## config.mk

```make
export PLATFORM = ihp-sg13g2
export DESIGN_NAME = fifo_ctrl
export DESIGN_NICKNAME = d
export VERILOG_FILES = /design/src/rtl/fifo_ctrl.sv
export SDC_FILE = /design/constraint.sdc
export NUM_CORES = 1
export LEC_CHECK = 0
export BUFFER_PORTS_ARGS = -buffer_cell sg13g2_buf_2
export CORE_MARGIN = 30
export CORE_UTILIZATION = 54
export CTS_CLUSTER_SIZE = 4
export DETAILED_ROUTE_END_ITERATION = 6
export PLACE_DENSITY = 0.81
export SYNTH_ARGS = -nofsm -noshare
export SYNTH_HDL_FRONTEND = slang
export SYNTH_SLANG_ARGS = --single-unit
```

## constraint.sdc

```tcl
create_clock -name clk_in -period 2.24 [get_ports clk_in]
set_input_delay 0.448 -clock clk_in [delete_from_list [all_inputs] [get_ports clk_in]]
set_output_delay 0.448 -clock clk_in [all_outputs]
set_load 0.01 [all_outputs]
```

## src/rtl/fifo_ctrl.sv

```systemverilog
// Pointer/flag controller for a single-clock FIFO in front of a dual-port memory.
// Wrap-bit pointers give full/empty/count; request rejections are flagged one cycle later.
module fifo_ctrl #(
  parameter int unsigned DEEP      = 8,
  parameter int unsigned AF_MARGIN = 2,
  parameter int unsigned AE_MARGIN = 2
) (
  input  logic            clk_in,
  input  logic            rst,
  input  logic            wr_req,
  input  logic            rd_req,
  output logic            w_en,
  output logic            r_en,
  output logic [DEEP-1:0] address_w,
  output logic [DEEP-1:0] address_r,
  output logic            rd_valid,
  output logic            full,
  output logic            empty,
  output logic            almost_full,
  output logic            almost_empty,
  output logic [DEEP:0]   count,
  output logic            wr_err,
  output logic            rd_err
);

  localparam int unsigned PW  = DEEP + 1;
  localparam int unsigned CAP = 1 << DEEP;

  logic [PW-1:0] wr_ptr;
  logic [PW-1:0] rd_ptr;

  // Occupancy and flags decode straight from the registered pointers.
  always_comb begin
    count        = wr_ptr - rd_ptr;
    empty        = (wr_ptr == rd_ptr);
    full         = (wr_ptr[DEEP-1:0] == rd_ptr[DEEP-1:0]) && (wr_ptr[DEEP] != rd_ptr[DEEP]);
    almost_full  = (count >= PW'(CAP - AF_MARGIN));
    almost_empty = (count <= PW'(AE_MARGIN));
    address_w    = wr_ptr[DEEP-1:0];
    address_r    = rd_ptr[DEEP-1:0];
  end

  // Enables are sampled by the memory on the same edge that advances the pointers.
  assign w_en = wr_req & ~full  & ~rst;
  assign r_en = rd_req & ~empty & ~rst;

  always_ff @(posedge clk_in) begin
    if (rst) begin
      wr_ptr   <= '0;
      rd_ptr   <= '0;
      rd_valid <= 1'b0;
      wr_err   <= 1'b0;
      rd_err   <= 1'b0;
    end else begin
      if (w_en) wr_ptr <= wr_ptr + PW'(1);
      if (r_en) rd_ptr <= rd_ptr + PW'(1);
      rd_valid <= r_en;
      wr_err   <= wr_req & full;
      rd_err   <= rd_req & empty;
    end
  end

endmodule

```

## ihp-sg13g2_excerpts/config.mk

```make
# From ihp-sg13g2/config.mk (excerpt)
# A value set with ?= is a default, which the design's own settings replace.
export DONT_USE_CELLS += \
sg13g2_lgcp_1 \
sg13g2_sighold \
sg13g2_slgcp_1 \
sg13g2_dfrbp_2
export CORE_MARGIN ?= 17.5
export PLACE_DENSITY ?= 0.65
export MIN_ROUTING_LAYER    ?= Metal2
export MAX_ROUTING_LAYER    ?= Metal5
```

## ihp-sg13g2_excerpts/tech.lef

```lef
# From ihp-sg13g2/lef/sg13g2_tech.lef (excerpt)
LAYER Metal1
  TYPE ROUTING ;
  DIRECTION HORIZONTAL ;
  PITCH 0.42 ;
  WIDTH 0.16 ;
END Metal1
LAYER Metal2
  TYPE ROUTING ;
  DIRECTION VERTICAL ;
  PITCH 0.48 ;
  WIDTH 0.20 ;
END Metal2
LAYER Metal3
  TYPE ROUTING ;
  DIRECTION HORIZONTAL ;
  PITCH 0.42 ;
  WIDTH 0.20 ;
END Metal3
LAYER Metal4
  TYPE ROUTING ;
  DIRECTION VERTICAL ;
  PITCH 0.48 ;
  WIDTH 0.20 ;
END Metal4
LAYER Metal5
  TYPE ROUTING ;
  DIRECTION HORIZONTAL ;
  PITCH 0.42 ;
  WIDTH 0.20 ;
END Metal5
# From ihp-sg13g2/lef/sg13g2_stdcell.lef (excerpt)
SITE CoreSite
  CLASS CORE ;
  SIZE 0.48 BY 3.78 ;
END CoreSite
```

## ihp-sg13g2_excerpts/setRC.tcl

```tcl
# From ihp-sg13g2/setRC.tcl (excerpt)
# Resistance in kohm and capacitance in pF, per um of wire. Final timing uses extracted values instead.
set_layer_rc -layer Metal2 -resistance 2.53519E-03 -capacitance 1.69121E-04
set_layer_rc -layer Metal3 -resistance 1.54329E-03 -capacitance 1.82832E-04
set_layer_rc -layer Metal4 -resistance 6.31424E-04 -capacitance 1.66454E-04
set_layer_rc -layer Metal5 -resistance 6.84051E-04 -capacitance 8.57431E-05
set_wire_rc -signal -resistance 2.07259E-03 -capacitance 1.73072E-04
set_wire_rc -clock -resistance 2.48603E-03 -capacitance 1.44812E-04
```

## ihp-sg13g2_excerpts/cells.lib

```liberty
/* An excerpt, not the whole library; the values are those that the flow read. It holds, for a
   selection of cell families, the type with the most instances after synthesis of run 1. It also
   covers part of the worst setup path after layout of run 1. Some of that path's arcs have their
   delay table, in full. Where several tables fit an arc's edges, the slowest sets its delay; tables
   that set no delay on this path are left out. The other tables are samples, cut to their first
   index points. Everything else is left out. */
/* ihp-sg13g2/lib/sg13g2_stdcell_typ_1p20V_25C.lib */
library (sg13g2_stdcell_typ_1p20V_25C) {
  delay_model : table_lookup;
  capacitive_load_unit (1,pf);
  leakage_power_unit : "1pW";
  time_unit : "1ns";
  voltage_unit : "1V";
  nom_temperature : 25;
  nom_voltage : 1.2;
  operating_conditions (sg13g2_stdcell_typ_1p20V_25C) {
    process : 1;
    temperature : 25;
    voltage : 1.2;
  }
  lu_table_template (TIMING_DELAY_7x7ds1) {
    variable_1 : input_net_transition;
    variable_2 : total_output_net_capacitance;
  }
  power_lut_template (passive_POWER_7x1ds1) {
    variable_1 : input_transition_time;
  }
  cell (sg13g2_a221oi_1) {
    area : 14.5152;
    pin (Y) {
      direction : "output";
      function : "!((A1*A2)+(B1*B2)+C1)";
      timing () {
        related_pin : "B1";
        timing_sense : negative_unate;
        timing_type : combinational;
        when : "(A1 * !A2 * B2 * !C1)";
        cell_fall (TIMING_DELAY_7x7ds1) {
          index_1 ("0.0186, 0.0966, 0.174, 0.3294, 0.6408, 1.263, 2.5074");
          index_2 ("0.001, 0.0234, 0.039, 0.0648, 0.108, 0.18, 0.3");
          values ( \
            "0.0456987, 0.140543, 0.204977, 0.311165, 0.488858, 0.783945, 1.27583", \
            "0.0772352, 0.182867, 0.247744, 0.354006, 0.531577, 0.826971, 1.31864", \
            "0.0973099, 0.22022, 0.288454, 0.39594, 0.573366, 0.868583, 1.36089", \
            "0.125271, 0.279726, 0.35872, 0.474954, 0.656384, 0.951571, 1.4426", \
            "0.164035, 0.369101, 0.468489, 0.607673, 0.810948, 1.11896, 1.61198", \
            "0.214233, 0.495308, 0.626451, 0.807252, 1.05676, 1.41303, 1.94152", \
            "0.276867, 0.662791, 0.844992, 1.08689, 1.41815, 1.86809, 2.49803" \
          );
        }
      }
    }
    pin (A1) {
      direction : "input";
      capacitance : 0.00296655;
    }
    pin (A2) {
      direction : "input";
      capacitance : 0.00300247;
    }
    pin (B1) {
      direction : "input";
      capacitance : 0.00292453;
    }
    pin (B2) {
      direction : "input";
      capacitance : 0.00302059;
    }
    pin (C1) {
      direction : "input";
      capacitance : 0.0028559;
    }
  }
  cell (sg13g2_buf_1) {
    area : 7.2576;
    cell_leakage_power : 110.317;
    pin (X) {
      direction : "output";
      function : "A";
    }
    pin (A) {
      direction : "input";
      capacitance : 0.00226339;
    }
  }
  cell (sg13g2_buf_2) {
    area : 9.072;
    pin (X) {
      direction : "output";
      function : "A";
      timing () {
        related_pin : "A";
        timing_sense : positive_unate;
        timing_type : combinational;
        cell_rise (TIMING_DELAY_7x7ds1) {
          index_1 ("0.0186, 0.0966, 0.174, 0.3294, 0.6408, 1.263, 2.5074");
          index_2 ("0.001, 0.0468, 0.078, 0.1296, 0.216, 0.36, 0.6");
          values ( \
            "0.0560683, 0.126202, 0.169967, 0.241918, 0.362315, 0.562233, 0.895548", \
            "0.0935084, 0.164723, 0.20844, 0.280341, 0.400506, 0.601202, 0.934418", \
            "0.117733, 0.190429, 0.234213, 0.306203, 0.42641, 0.626761, 0.960431", \
            "0.152792, 0.229717, 0.272788, 0.344359, 0.46425, 0.664215, 0.997503", \
            "0.200937, 0.287749, 0.330368, 0.401223, 0.520785, 0.719891, 1.05289", \
            "0.26609, 0.368462, 0.411913, 0.48229, 0.601108, 0.800279, 1.13212", \
            "0.354724, 0.48041, 0.528316, 0.600564, 0.719995, 0.917843, 1.24889" \
          );
        }
      }
    }
    pin (A) {
      direction : "input";
      capacitance : 0.00261926;
    }
  }
  cell (sg13g2_dfrbpq_1) {
    area : 48.9888;
    cell_leakage_power : 510.516;
    pin (Q) {
      direction : "output";
      function : "IQ";
    }
    pin (CLK) {
      direction : "input";
      capacitance : 0.00276968;
      internal_power () {
        rise_power (passive_POWER_7x1ds1) {
          index_1 ("0.0186, 0.0966");
          values ( \
            "0.0110468, 0.0106605" \
          );
        }
      }
    }
    pin (D) {
      direction : "input";
      capacitance : 0.00141962;
    }
    pin (RESET_B) {
      direction : "input";
      capacitance : 0.00508666;
    }
    ff (IQ,IQN) {
      clear : "RESET_B'";
      clocked_on : "CLK";
      next_state : "D";
    }
  }
  cell (sg13g2_nand4_1) {
    area : 10.8864;
    cell_leakage_power : 91.5718;
    pin (Y) {
      direction : "output";
      function : "!(A*B*C*D)";
    }
    pin (A) {
      direction : "input";
      capacitance : 0.00287103;
    }
    pin (B) {
      direction : "input";
      capacitance : 0.00301034;
    }
    pin (C) {
      direction : "input";
      capacitance : 0.00302907;
    }
    pin (D) {
      direction : "input";
      capacitance : 0.00299934;
    }
  }
  cell (sg13g2_nor2_1) {
    area : 7.2576;
    cell_leakage_power : 82.9235;
    pin (Y) {
      direction : "output";
      function : "!(A+B)";
    }
    pin (A) {
      direction : "input";
      capacitance : 0.00304068;
    }
    pin (B) {
      direction : "input";
      capacitance : 0.00291906;
    }
  }
  cell (sg13g2_xnor2_1) {
    area : 14.5152;
    cell_leakage_power : 194.767;
    pin (Y) {
      direction : "output";
      function : "!(A^B)";
    }
    pin (A) {
      direction : "input";
      capacitance : 0.00562179;
    }
    pin (B) {
      direction : "input";
      capacitance : 0.00508831;
    }
  }
}
```

Use of the excerpt's cells after synthesis of run 1
- instances and area (cell ; number ; area of all instances (µm²)):
    nor2_1 ; 28 ; 203.2
    xnor2_1 ; 24 ; 348.4
    dfrbpq_1 ; 21 ; 1028.8
    buf_1 ; 20 ; 145.2
    nand4_1 ; 16 ; 174.2
    a221oi_1 ; 2 ; 29.0
    buf_2 ; 2 ; 18.1
    types not in the excerpt (25) ; 120 ; 1219.1
    total ; 233 ; 3166.0

Cell delays on the worst setup path of the routed design of run 1
Loads are pin plus wire capacitance. Wire resistance can move a delay away from a plain table lookup.
- path kind: flip-flop to output port
- clock arrival at the launching flip-flop: 0.1931 ns
- arc by arc (cell ; timing arc ; transitions ; wire delay to the input (ns) ; slew at the input (ns) ; load capacitance (pF) ; arc delay (ns) ; output arrival (ns)):
    dfrbpq_2 ; CLK to Q ; rise to fall ; 0.0000 ; 0.0444 ; 0.0357 ; 0.2262 ; 0.4193
    nand2b_2 ; A_N to Y ; fall to fall ; 0.0003 ; 0.0672 ; 0.0162 ; 0.1424 ; 0.5620
    o21ai_1 ; A2 to Y ; fall to rise ; 0.0002 ; 0.0759 ; 0.0196 ; 0.2145 ; 0.7767
    a221oi_1 ; B1 to Y ; rise to fall ; 0.0002 ; 0.2218 ; 0.0158 ; 0.1935 ; 0.9705
    buf_1 ; A to X ; fall to fall ; 0.0002 ; 0.1540 ; 0.0079 ; 0.1181 ; 1.0888
    o21ai_1 ; A2 to Y ; fall to rise ; 0.0001 ; 0.0374 ; 0.0039 ; 0.0864 ; 1.1752
    nand4_1 ; B to Y ; rise to fall ; 0.0000 ; 0.0800 ; 0.0066 ; 0.1376 ; 1.3129
    nor4_2 ; D to Y ; fall to rise ; 0.0001 ; 0.1137 ; 0.0104 ; 0.1479 ; 1.4608
    a21o_1 ; A1 to X ; rise to rise ; 0.0000 ; 0.1562 ; 0.0040 ; 0.1457 ; 1.6065
    buf_2 ; A to X ; rise to rise ; 0.0000 ; 0.0347 ; 0.0139 ; 0.0834 ; 1.6900
- arrival: 1.6903 ns
- data required time: 1.7920 ns
- slack: 0.1017 ns

==> reports/metrics.cfg, run 1 <==
[route]
drcViolationCount = 0
num_vias = 1686
wl_per_cell_um = 23.0
wl_metal2_um = 3570
firstDrtPassIters = 4
route.metal3.wl_um = 2970
route.metal4.wl_um = 183
wl_um = 6720
vias_per_cell = 5.77
drt_iter0_drc = 99
ant_nets = 0

[layout]
multi_input_area_um2 = 1870
final_cell_mix = buf_2 (38), nor2_1 (28), xnor2_1 (24)
drive_gt1_share_pct = 19.2
design_area_um2 = 3680
ff_latch_area_um2 = 1030
post-route-util_pct = 63.7
area_growth_pct = 16.1
diodes = 0
fin_nets = 295
nFillCells = 328
mostFrequentLayoutCell = buf_2

[floorplan]
die_w_um = 137
coreArea_um2 = 5770
dieArea_um2 = 18700
initial_core_util_pct = 54.9
rows = 20
die_h_um = 137
ios = 38
tap-cell-count = 0

[worst_setup_path]
worst-endpoint-required_ps = 1790
crit_slowest_cell = dfrbpq_2
crit_chain = nand2b_2 > o21ai_1 > a221oi_1 > buf_1 > o21ai_1 > nand4_1 > nor4_2 > a21o_1 > buf_2
worst-r2r-cell-count = 7
r2r_slack_ps = 610
worstSetupEndpointType = output pin
critPathTopFamily = compound AO/OA/AOI/OAI gates
cp.arrival_ps = 1690
r2r_end = rd_ptr[8]$_SDFFE_PP0P_
crit_start = wr_ptr[0]$_SDFFE_PP0P_
critical_path.max_fanout = 8
rr_startpoint = wr_ptr[5]$_SDFFE_PP0P_
cp.depth = 9
crit_type = reg -> out
critPathMostFrequentCell = o21ai_1
crit_buf_inv = 2
cp-start-kind = flip-flop
cp-endpoint = almost_full
cp_slowest_stage_delay_ps = 230

[timing]
period_share_pct = 95.5
worst_pin_slew_ps = 340
fin_ws_ps = 102
fanout_violations = 0
fin_setup_tns_ps = 0
slew_violations = 0
max_slew_margin_pct = 86.5
max_freq_mhz = 468
finalSetupViolCount = 0
period_minus_slack_ps = 2140
hold_viol_final = 0
clock-skew-final_ps = 3.27

[clock_network]
cts_hold_buf = 0
clock_latency_ps = 190
numCtsBuffers = 5
cts_tree = done
cts.sinks = 21
h-tree-depth = 2
clkSlewWorstSetupHoldPaths_ps = 40
cts_buffer_depth = 2
cts_root_buf = buf_4

[grt]
grtUsageTotal_pct = 5.05
grt_pass1_vias = 1636
grt_pass1_wl_um = 10400
antenna_found_initial = 0
grt_overflow_total = 0
grt_max_degree = 9

[status]
status = completed

[synth]
synth-seq-area-share_pct = 32.5
synth.top_cell.area_share_pct = 32.5
syn_inst = 233
synth_area_um2 = 3170
ys_top_cells_by_area = dfrbpq_1 (32%), xnor2_1 (11%), nor2_1 (6.4%)
ys_ff_latch = 21
avgSynthCellArea_um2 = 13.6
post_synth_num_cell_types = 32
yosys_warnings = 1
yosysTopAreaCell = dfrbpq_1

[power_and_ir_drop]
powerDensity_nw_per_um2 = 215
p_leak_nw = 144
ir_drop_mv = 1.79
power.total_mw = 0.791

[hold_path]
hp-class = reg -> reg

[place]
hpwl_um = 5520
post_dp_cell_area_um2 = 3530
dp_slack_ps = 257
gp_congestion = 0.527
port_buffers = 37

[flow_run]
max_cap_violations = 0

kinds of logic after synthesis:
| logic type | after synthesis | synth area share (%) |
|---|---|---|
| buffers and inverters | 36 | 8.71 |
| DFF | 21 | 32.5 |
| other | 1 | 0.229 |
| AOI/OAI and AO/OA | 26 | 8.25 |
| muxes | 2 | 1.15 |
| and+or+nand+nor | 112 | 33.1 |
| xor gates and xnor gates | 35 | 16.0 |
repair_timing:
action,CTS,global route
setup endpoints to repair,0,3
resized for setup,0,6
setup buffers,0,5
tightest hold or removal path: cells and delay by family (launching register included):
kind | cells | cell delay [ps]
flops | 1 | 190
simple gates | 1 | 40
xor+xnor | 1 | 100
report_power, final:
| part | switching [mW] | internal (mW) |
|---|---|---|
| combinational | 0.0538 | 0.0442 |
| sequential | 0.00430 | 0.514 |
| clock | 0.0877 | 0.0863 |
| total | 0.146 | 0.645 |
flip-flops by register name, indices dropped and copies added (netlist names):
register,flops
rd_err,1
rd_ptr,9
rd_valid,1
wr_err,1
wr_ptr,9
synth_stat cells (all sizes together):
master / n
buf: 24
xnor2: 24
nor3: 7
and3: 1
nor2: 28
nor4: 5
mux2: 2
a21o: 2
nand2: 13
dfrbpq: 21
or4: 1
inv: 12
or3: 1
or2: 2
and4: 1
o21ai: 9
tiehi: 1
a22oi: 4
nand4: 16
nand3: 10
nor2b: 10
a221oi: 2
a21oi: 9
nand2b: 13
and2: 4
xor2: 11
per-stage QoR:
stage / cells / hold WS, ps
2_1_floorplan: 253 / 317
3_3_place_gp: 279 / 345
3_5_place_dp: 279 / 346
4_1_cts: 287 / 357
5_1_grt: 292 / 373
6_report: 292 / 354
worst min path at each step:
stage | startpoint | endpoint | slack [ps] | cells past startpoint
after floorplan | wr_ptr[8]$_SDFFE_PP0P_ | wr_ptr[8]$_SDFFE_PP0P_ | 320 | 2
after global placement | wr_ptr[8]$_SDFFE_PP0P_ | wr_ptr[8]$_SDFFE_PP0P_ | 350 | 2
after detailed placement | wr_ptr[8]$_SDFFE_PP0P_ | wr_ptr[8]$_SDFFE_PP0P_ | 350 | 2
after CTS | wr_ptr[8]$_SDFFE_PP0P_ | wr_ptr[8]$_SDFFE_PP0P_ | 360 | 2
after global routing | wr_ptr[8]$_SDFFE_PP0P_ | wr_ptr[8]$_SDFFE_PP0P_ | 370 | 2
final | wr_ptr[8]$_SDFFE_PP0P_ | wr_ptr[8]$_SDFFE_PP0P_ | 350 | 2
per-layer routing:
layer,up-vias,track usage [%],share of wire [%]
Metal3,41,7.91,44
Metal1,888,-,-
Metal5,-,0,0
Metal4,0,0,2.7
Metal2,757,12.8,53
area by class of cell:
type | count | share of cell area (%)
timing repair buffer | 55 | 12.7
clock buffer | 5 | 1.97
multi-input combinational | 175 | 50.8
inverter | 12 | 1.78
tie | 21 | 4.15
sequential | 21 | 28.1
clock inverter | 3 | 0.444
Power figures use the tool's default switching activity.
==> inputs of run 2 (changes only) <==
- REMOVE_ABC_BUFFERS: default -> 1
==> reports/metrics.cfg, run 2 (same netlist as run 1, synthesis figures left out) <==
[route]
firstDrtPassIters = 4
wl_um = 6500
wl_per_cell_um = 22.0
vias_per_cell = 5.73
ant_nets = 0
num_vias = 1691
drcViolationCount = 0
drt_iter0_drc = 89

[grt]
grtUsageTotal_pct = 4.65
grt_pass1_wl_um = 9750
antenna_found_initial = 0
grt_overflow_total = 0
grt_max_degree = 9
grt_pass1_vias = 1630

[worst_setup_path]
crit_slowest_cell = dfrbpq_2
crit_chain = nand2b_2 > o21ai_1 > a221oi_1 > buf_2 > o21ai_1 > nand4_1 > nor4_2 > a21o_1 > buf_2
cp_slowest_stage_delay_ps = 230
cp-start-kind = flip-flop
worstSetupEndpointType = output pin
cp.arrival_ps = 1660
critical_path.max_fanout = 8
crit_type = reg -> out
worst-endpoint-required_ps = 1790

[power_and_ir_drop]
power.internal_mw = 0.644
powerDensity_nw_per_um2 = 213
p_switching_mw = 0.144
power_frac_comb_pct = 12.2
pwr-share-clk_pct = 22.1
power.total_mw = 0.788
ir_drop_mv = 2.41
pwr-share-seq_pct = 65.8
swShare_pct = 18.3
p_leak_nw = 143

[clock_network]
numCtsBuffers = 5
clkSlewWorstSetupHoldPaths_ps = 40
cts_root_buf = buf_4
h-tree-depth = 2
cts_tree = done
cts_buffer_depth = 2
clock_latency_ps = 190
cts_hold_buf = 0
cts.sinks = 21

[timing]
slew_violations = 0
period_share_pct = 94.0
fin_setup_tns_ps = 0
period_minus_slack_ps = 2110
hold_viol_final = 0
clock-skew-final_ps = 3.53
fin_ws_ps = 134
rsz0062_at_grt = false
finalSetupViolCount = 0
max_freq_mhz = 475
fanout_violations = 0
worst_pin_slew_ps = 337
max_slew_margin_pct = 86.5

[layout]
drive_gt1_share_pct = 19.3
reg.largest.list = rd_ptr: 9 flops, wr_ptr: 9 flops
final_cell_mix = buf_2 (39), nor2_1 (28), xnor2_1 (24)
instances_no_fill = 295
diodes = 0
fin_nets = 298
mostFrequentLayoutCell = buf_2
area_growth_pct = 16.8

[floorplan]
dieArea_um2 = 18700
die_h_um = 137
initial_core_util_pct = 54.9
ios = 38
tap-cell-count = 0
coreArea_um2 = 5770
rows = 20
die_w_um = 137

[place]
place_inst = 278
port_buffers = 37
gp_congestion = 0.508
dp_slack_ps = 184
hpwl_um = 5290

[flow_run]
max_cap_violations = 0

[hold_path]
hp-class = reg -> reg

[status]
status = completed

==> run 2: worst max-delay path, delay by kind of cell, from the launching register on <==
| family | cells | cell delay (ps) |
|---|---|---|
| flops | 1 | 230 |
| buf+inv | 2 | 200 |
| simple gates | 3 | 470 |
| compound gates | 4 | 550 |
==> run 2: metrics by stage <==
| stage | utilization, % | hold WS (ps) | cell area [µm²] |
|---|---|---|---|
| global route | 64.1 | 367 | 3700 |
| finish | 64.1 | 352 | 3700 |
| CTS | 62.7 | 352 | 3620 |
| global placement | 61.1 | 335 | 3520 |
| detailed placement | 61.1 | 337 | 3520 |
| floorplan | - | 315 | 3100 |
==> run 2: timing repair <==
item / CTS / global route
gates resized for setup: 0 / 6
pin swaps: 1 / 3
endpoints found under the setup margin: 1 / 2
gates cloned: 0 / 0
setup buffers: 1 / 8
hold endpoints to repair: 0 / 0
==> run 2: path summary, 6_finish.rpt <==
path | startpoint | end | slack (ps) | cells past startpoint
max | wr_ptr[0]$_SDFFE_PP0P_ | almost_full | 130 | 9
min | wr_ptr[8]$_SDFFE_PP0P_ | wr_ptr[8]$_SDFFE_PP0P_ | 350 | 2
max reg2reg | wr_ptr[7]$_SDFFE_PP0P_ | wr_ptr[8]$_SDFFE_PP0P_ | 640 | 8
min reg2reg | wr_ptr[8]$_SDFFE_PP0P_ | wr_ptr[8]$_SDFFE_PP0P_ | 350 | 2
==> run 2: metal layers <==
layer	wire (µm)	vias to the layer above	GRT usage, %
Metal5	0	-	0
Metal2	3690	748	12.8
Metal1	-	891	-
Metal4	239	0	0
Metal3	2570	52	6.54
==> run 2: power by group through the flow <==
stage	logic, mW	clock network [mW]	registers [mW]
2_1_floorplan	0.0540	0	0.526
3_3_place_gp	0.0950	0	0.524
3_5_place_dp	0.0962	0	0.524
4_1_cts	0.0970	0.176	0.518
5_1_grt	0.107	0.187	0.519
6_report	0.0961	0.174	0.518
==> run 2: layout make-up <==
class | count | area, µm²
inverter | 12 | 65.3
multi-input combinational | 175 | 1870
sequential | 21 | 1030
tie | 21 | 152
clock buffer | 5 | 72.6
timing repair buffer | 58 | 492
clock inverter | 3 | 16.3
fill | 321 | 2070
==> inputs of run 3 (changes only) <==
- BUFFER_PORTS_ARGS: -buffer_cell sg13g2_buf_2 -> -buffer_cell sg13g2_buf_1
- CORE_UTILIZATION: 54 -> 35
- PLACE_DENSITY: 0.81 -> 0.57
==> reports/metrics.cfg, run 3 (same netlist as run 1, synthesis figures left out) <==
[place]
hpwl_um = 5640
port_buffers = 37
gp_congestion = 0.513
dp_slack_ps = 215

[timing]
finalSetupViolCount = 0
max_freq_mhz = 472
period_minus_slack_ps = 2120
holdWs_ps = 349
rsz0062_at_grt = true
hold_viol_final = 0
fin_setup_tns_ps = 0
fin_ws_ps = 119
clock-skew-final_ps = 7.67
worst_pin_slew_ps = 344
fanout_violations = 0
max_slew_margin_pct = 86.3
period_share_pct = 94.7
slew_violations = 0

[floorplan]
ios = 38
tap-cell-count = 0
dieArea_um2 = 24100
coreArea_um2 = 8940
die_h_um = 155
rows = 25
die_w_um = 155
initial_core_util_pct = 35.4

[route]
wl_um = 6760
drcViolationCount = 0
wl_per_cell_um = 23.2
wl_metal2_um = 3840
route.metal3.wl_um = 2800
firstDrtPassIters = 4
vias_per_cell = 5.52
ant_nets = 0
top_layer = Metal4
route.metal4.wl_um = 118
drt_iter0_drc = 99
num_vias = 1606

[worst_setup_path]
cp.arrival_ps = 1670
cp-start-kind = flip-flop
crit_slowest_cell = or4_1
critical_path.max_fanout = 8
worst-endpoint-required_ps = 1790
worstSetupEndpointType = output pin
cp_slowest_stage_delay_ps = 230
crit_chain = nand2b_2 > o21ai_1 > buf_1 > a22oi_1 > o21ai_1 > xnor2_1 > or4_1 > nor4_1 > buf_1
crit_type = reg -> out
r2r_slack_ps = 680

[layout]
diodes = 0
fin_nets = 294
drive_gt1_share_pct = 6.87
reg.largest.list = rd_ptr: 9 flops, wr_ptr: 9 flops
final_cell_mix = buf_1 (52), nor2_1 (28), xnor2_1 (24)
mostFrequentLayoutCell = buf_1
area_growth_pct = 13.8

[power_and_ir_drop]
pwr-share-clk_pct = 23.1
ir_drop_mv = 0.927
powerDensity_nw_per_um2 = 219
swShare_pct = 19.2
p_leak_nw = 343
power_frac_comb_pct = 11.3
power.internal_mw = 0.637
pwr-share-seq_pct = 65.7
p_switching_mw = 0.151

[clock_network]
cts_buffer_depth = 2
cts_tree = done
cts.sinks = 21
clkSlewWorstSetupHoldPaths_ps = 50
h-tree-depth = 2
cts_root_buf = buf_4
numCtsBuffers = 5
clock_latency_ps = 200

[grt]
grtUsageTotal_pct = 3.92
antenna_found_initial = 0
grt_pass1_vias = 1644
grt_pass1_wl_um = 10500
grt_overflow_total = 0
grt_max_degree = 9

[hold_path]
hp-class = reg -> reg

[status]
status = completed

[flow_run]
max_cap_violations = 0

-- run 3: cell count changes in the layout (fill, tap and decap cells not counted), sizes merged --
cell / previous run / this run
buf: 63 / 59
-- run 3: metal layers --
layer	up-vias	GRT usage (%)
Metal1	883	-
Metal2	695	10.2
Metal3	28	5.91
Metal4	0	0
Metal5	-	0
-- run 3: timing repair --
item | 4_1_cts | 5_1_grt
setup buffers | 1 | 4
pin swaps | 1 | 5
endpoints found under the setup margin | 1 | 2
gates resized for setup | 0 | 6
hold buffers | 0 | 0
-- run 3: worst paths after layout --
check                          from                endpoint  depth (start not counted)
max          wr_ptr[0]$_SDFFE_PP0P_            almost_empty                          9
min          wr_ptr[8]$_SDFFE_PP0P_  wr_ptr[8]$_SDFFE_PP0P_                          2
max reg2reg  wr_ptr[5]$_SDFFE_PP0P_  rd_ptr[8]$_SDFFE_PP0P_                          7
min reg2reg  wr_ptr[8]$_SDFFE_PP0P_  wr_ptr[8]$_SDFFE_PP0P_                          2
-- run 3: worst max-delay path: cells and delay by family (launching register included) --
| kind | cells | cell delay (ps) |
|---|---|---|
| and+or+nand+nor | 3 | 500 |
| AOI/OAI and AO/OA | 3 | 400 |
| buffers and inverters | 2 | 250 |
| DFF | 1 | 220 |
| xor gates and xnor gates | 1 | 120 |
-- run 3: per-stage QoR --
stage	cell area, µm²	util [%]	cells	power (mW)
after floorplan	3100	-	229	0.580
after global placement	3460	38.7	278	0.613
after detailed placement	3460	38.7	278	0.614
after CTS	3550	39.8	287	0.794
after global routing	3600	40.3	291	0.824
final	3600	40.3	291	0.789
-- run 3: area by class of cell --
type | instances | area, µm²
clock buffers | 5 | 72.6
multi-input cells | 175 | 1870
flip-flops and latches | 21 | 1030
inverters | 12 | 65.3
clock inverters | 3 | 16.3
fillers | 583 | 5330
repair buffers | 54 | 396
tie cells | 21 | 152
-- run 3: power groups by stage --
| stage | logic [mW] | clock network, mW | registers, mW |
|---|---|---|---|
| 2_1_floorplan | 0.0540 | 0 | 0.526 |
| 3_3_place_gp | 0.0892 | 0 | 0.524 |
| 3_5_place_dp | 0.0895 | 0 | 0.524 |
| 4_1_cts | 0.0903 | 0.187 | 0.517 |
| 5_1_grt | 0.101 | 0.206 | 0.518 |
| 6_report | 0.0890 | 0.182 | 0.518 |
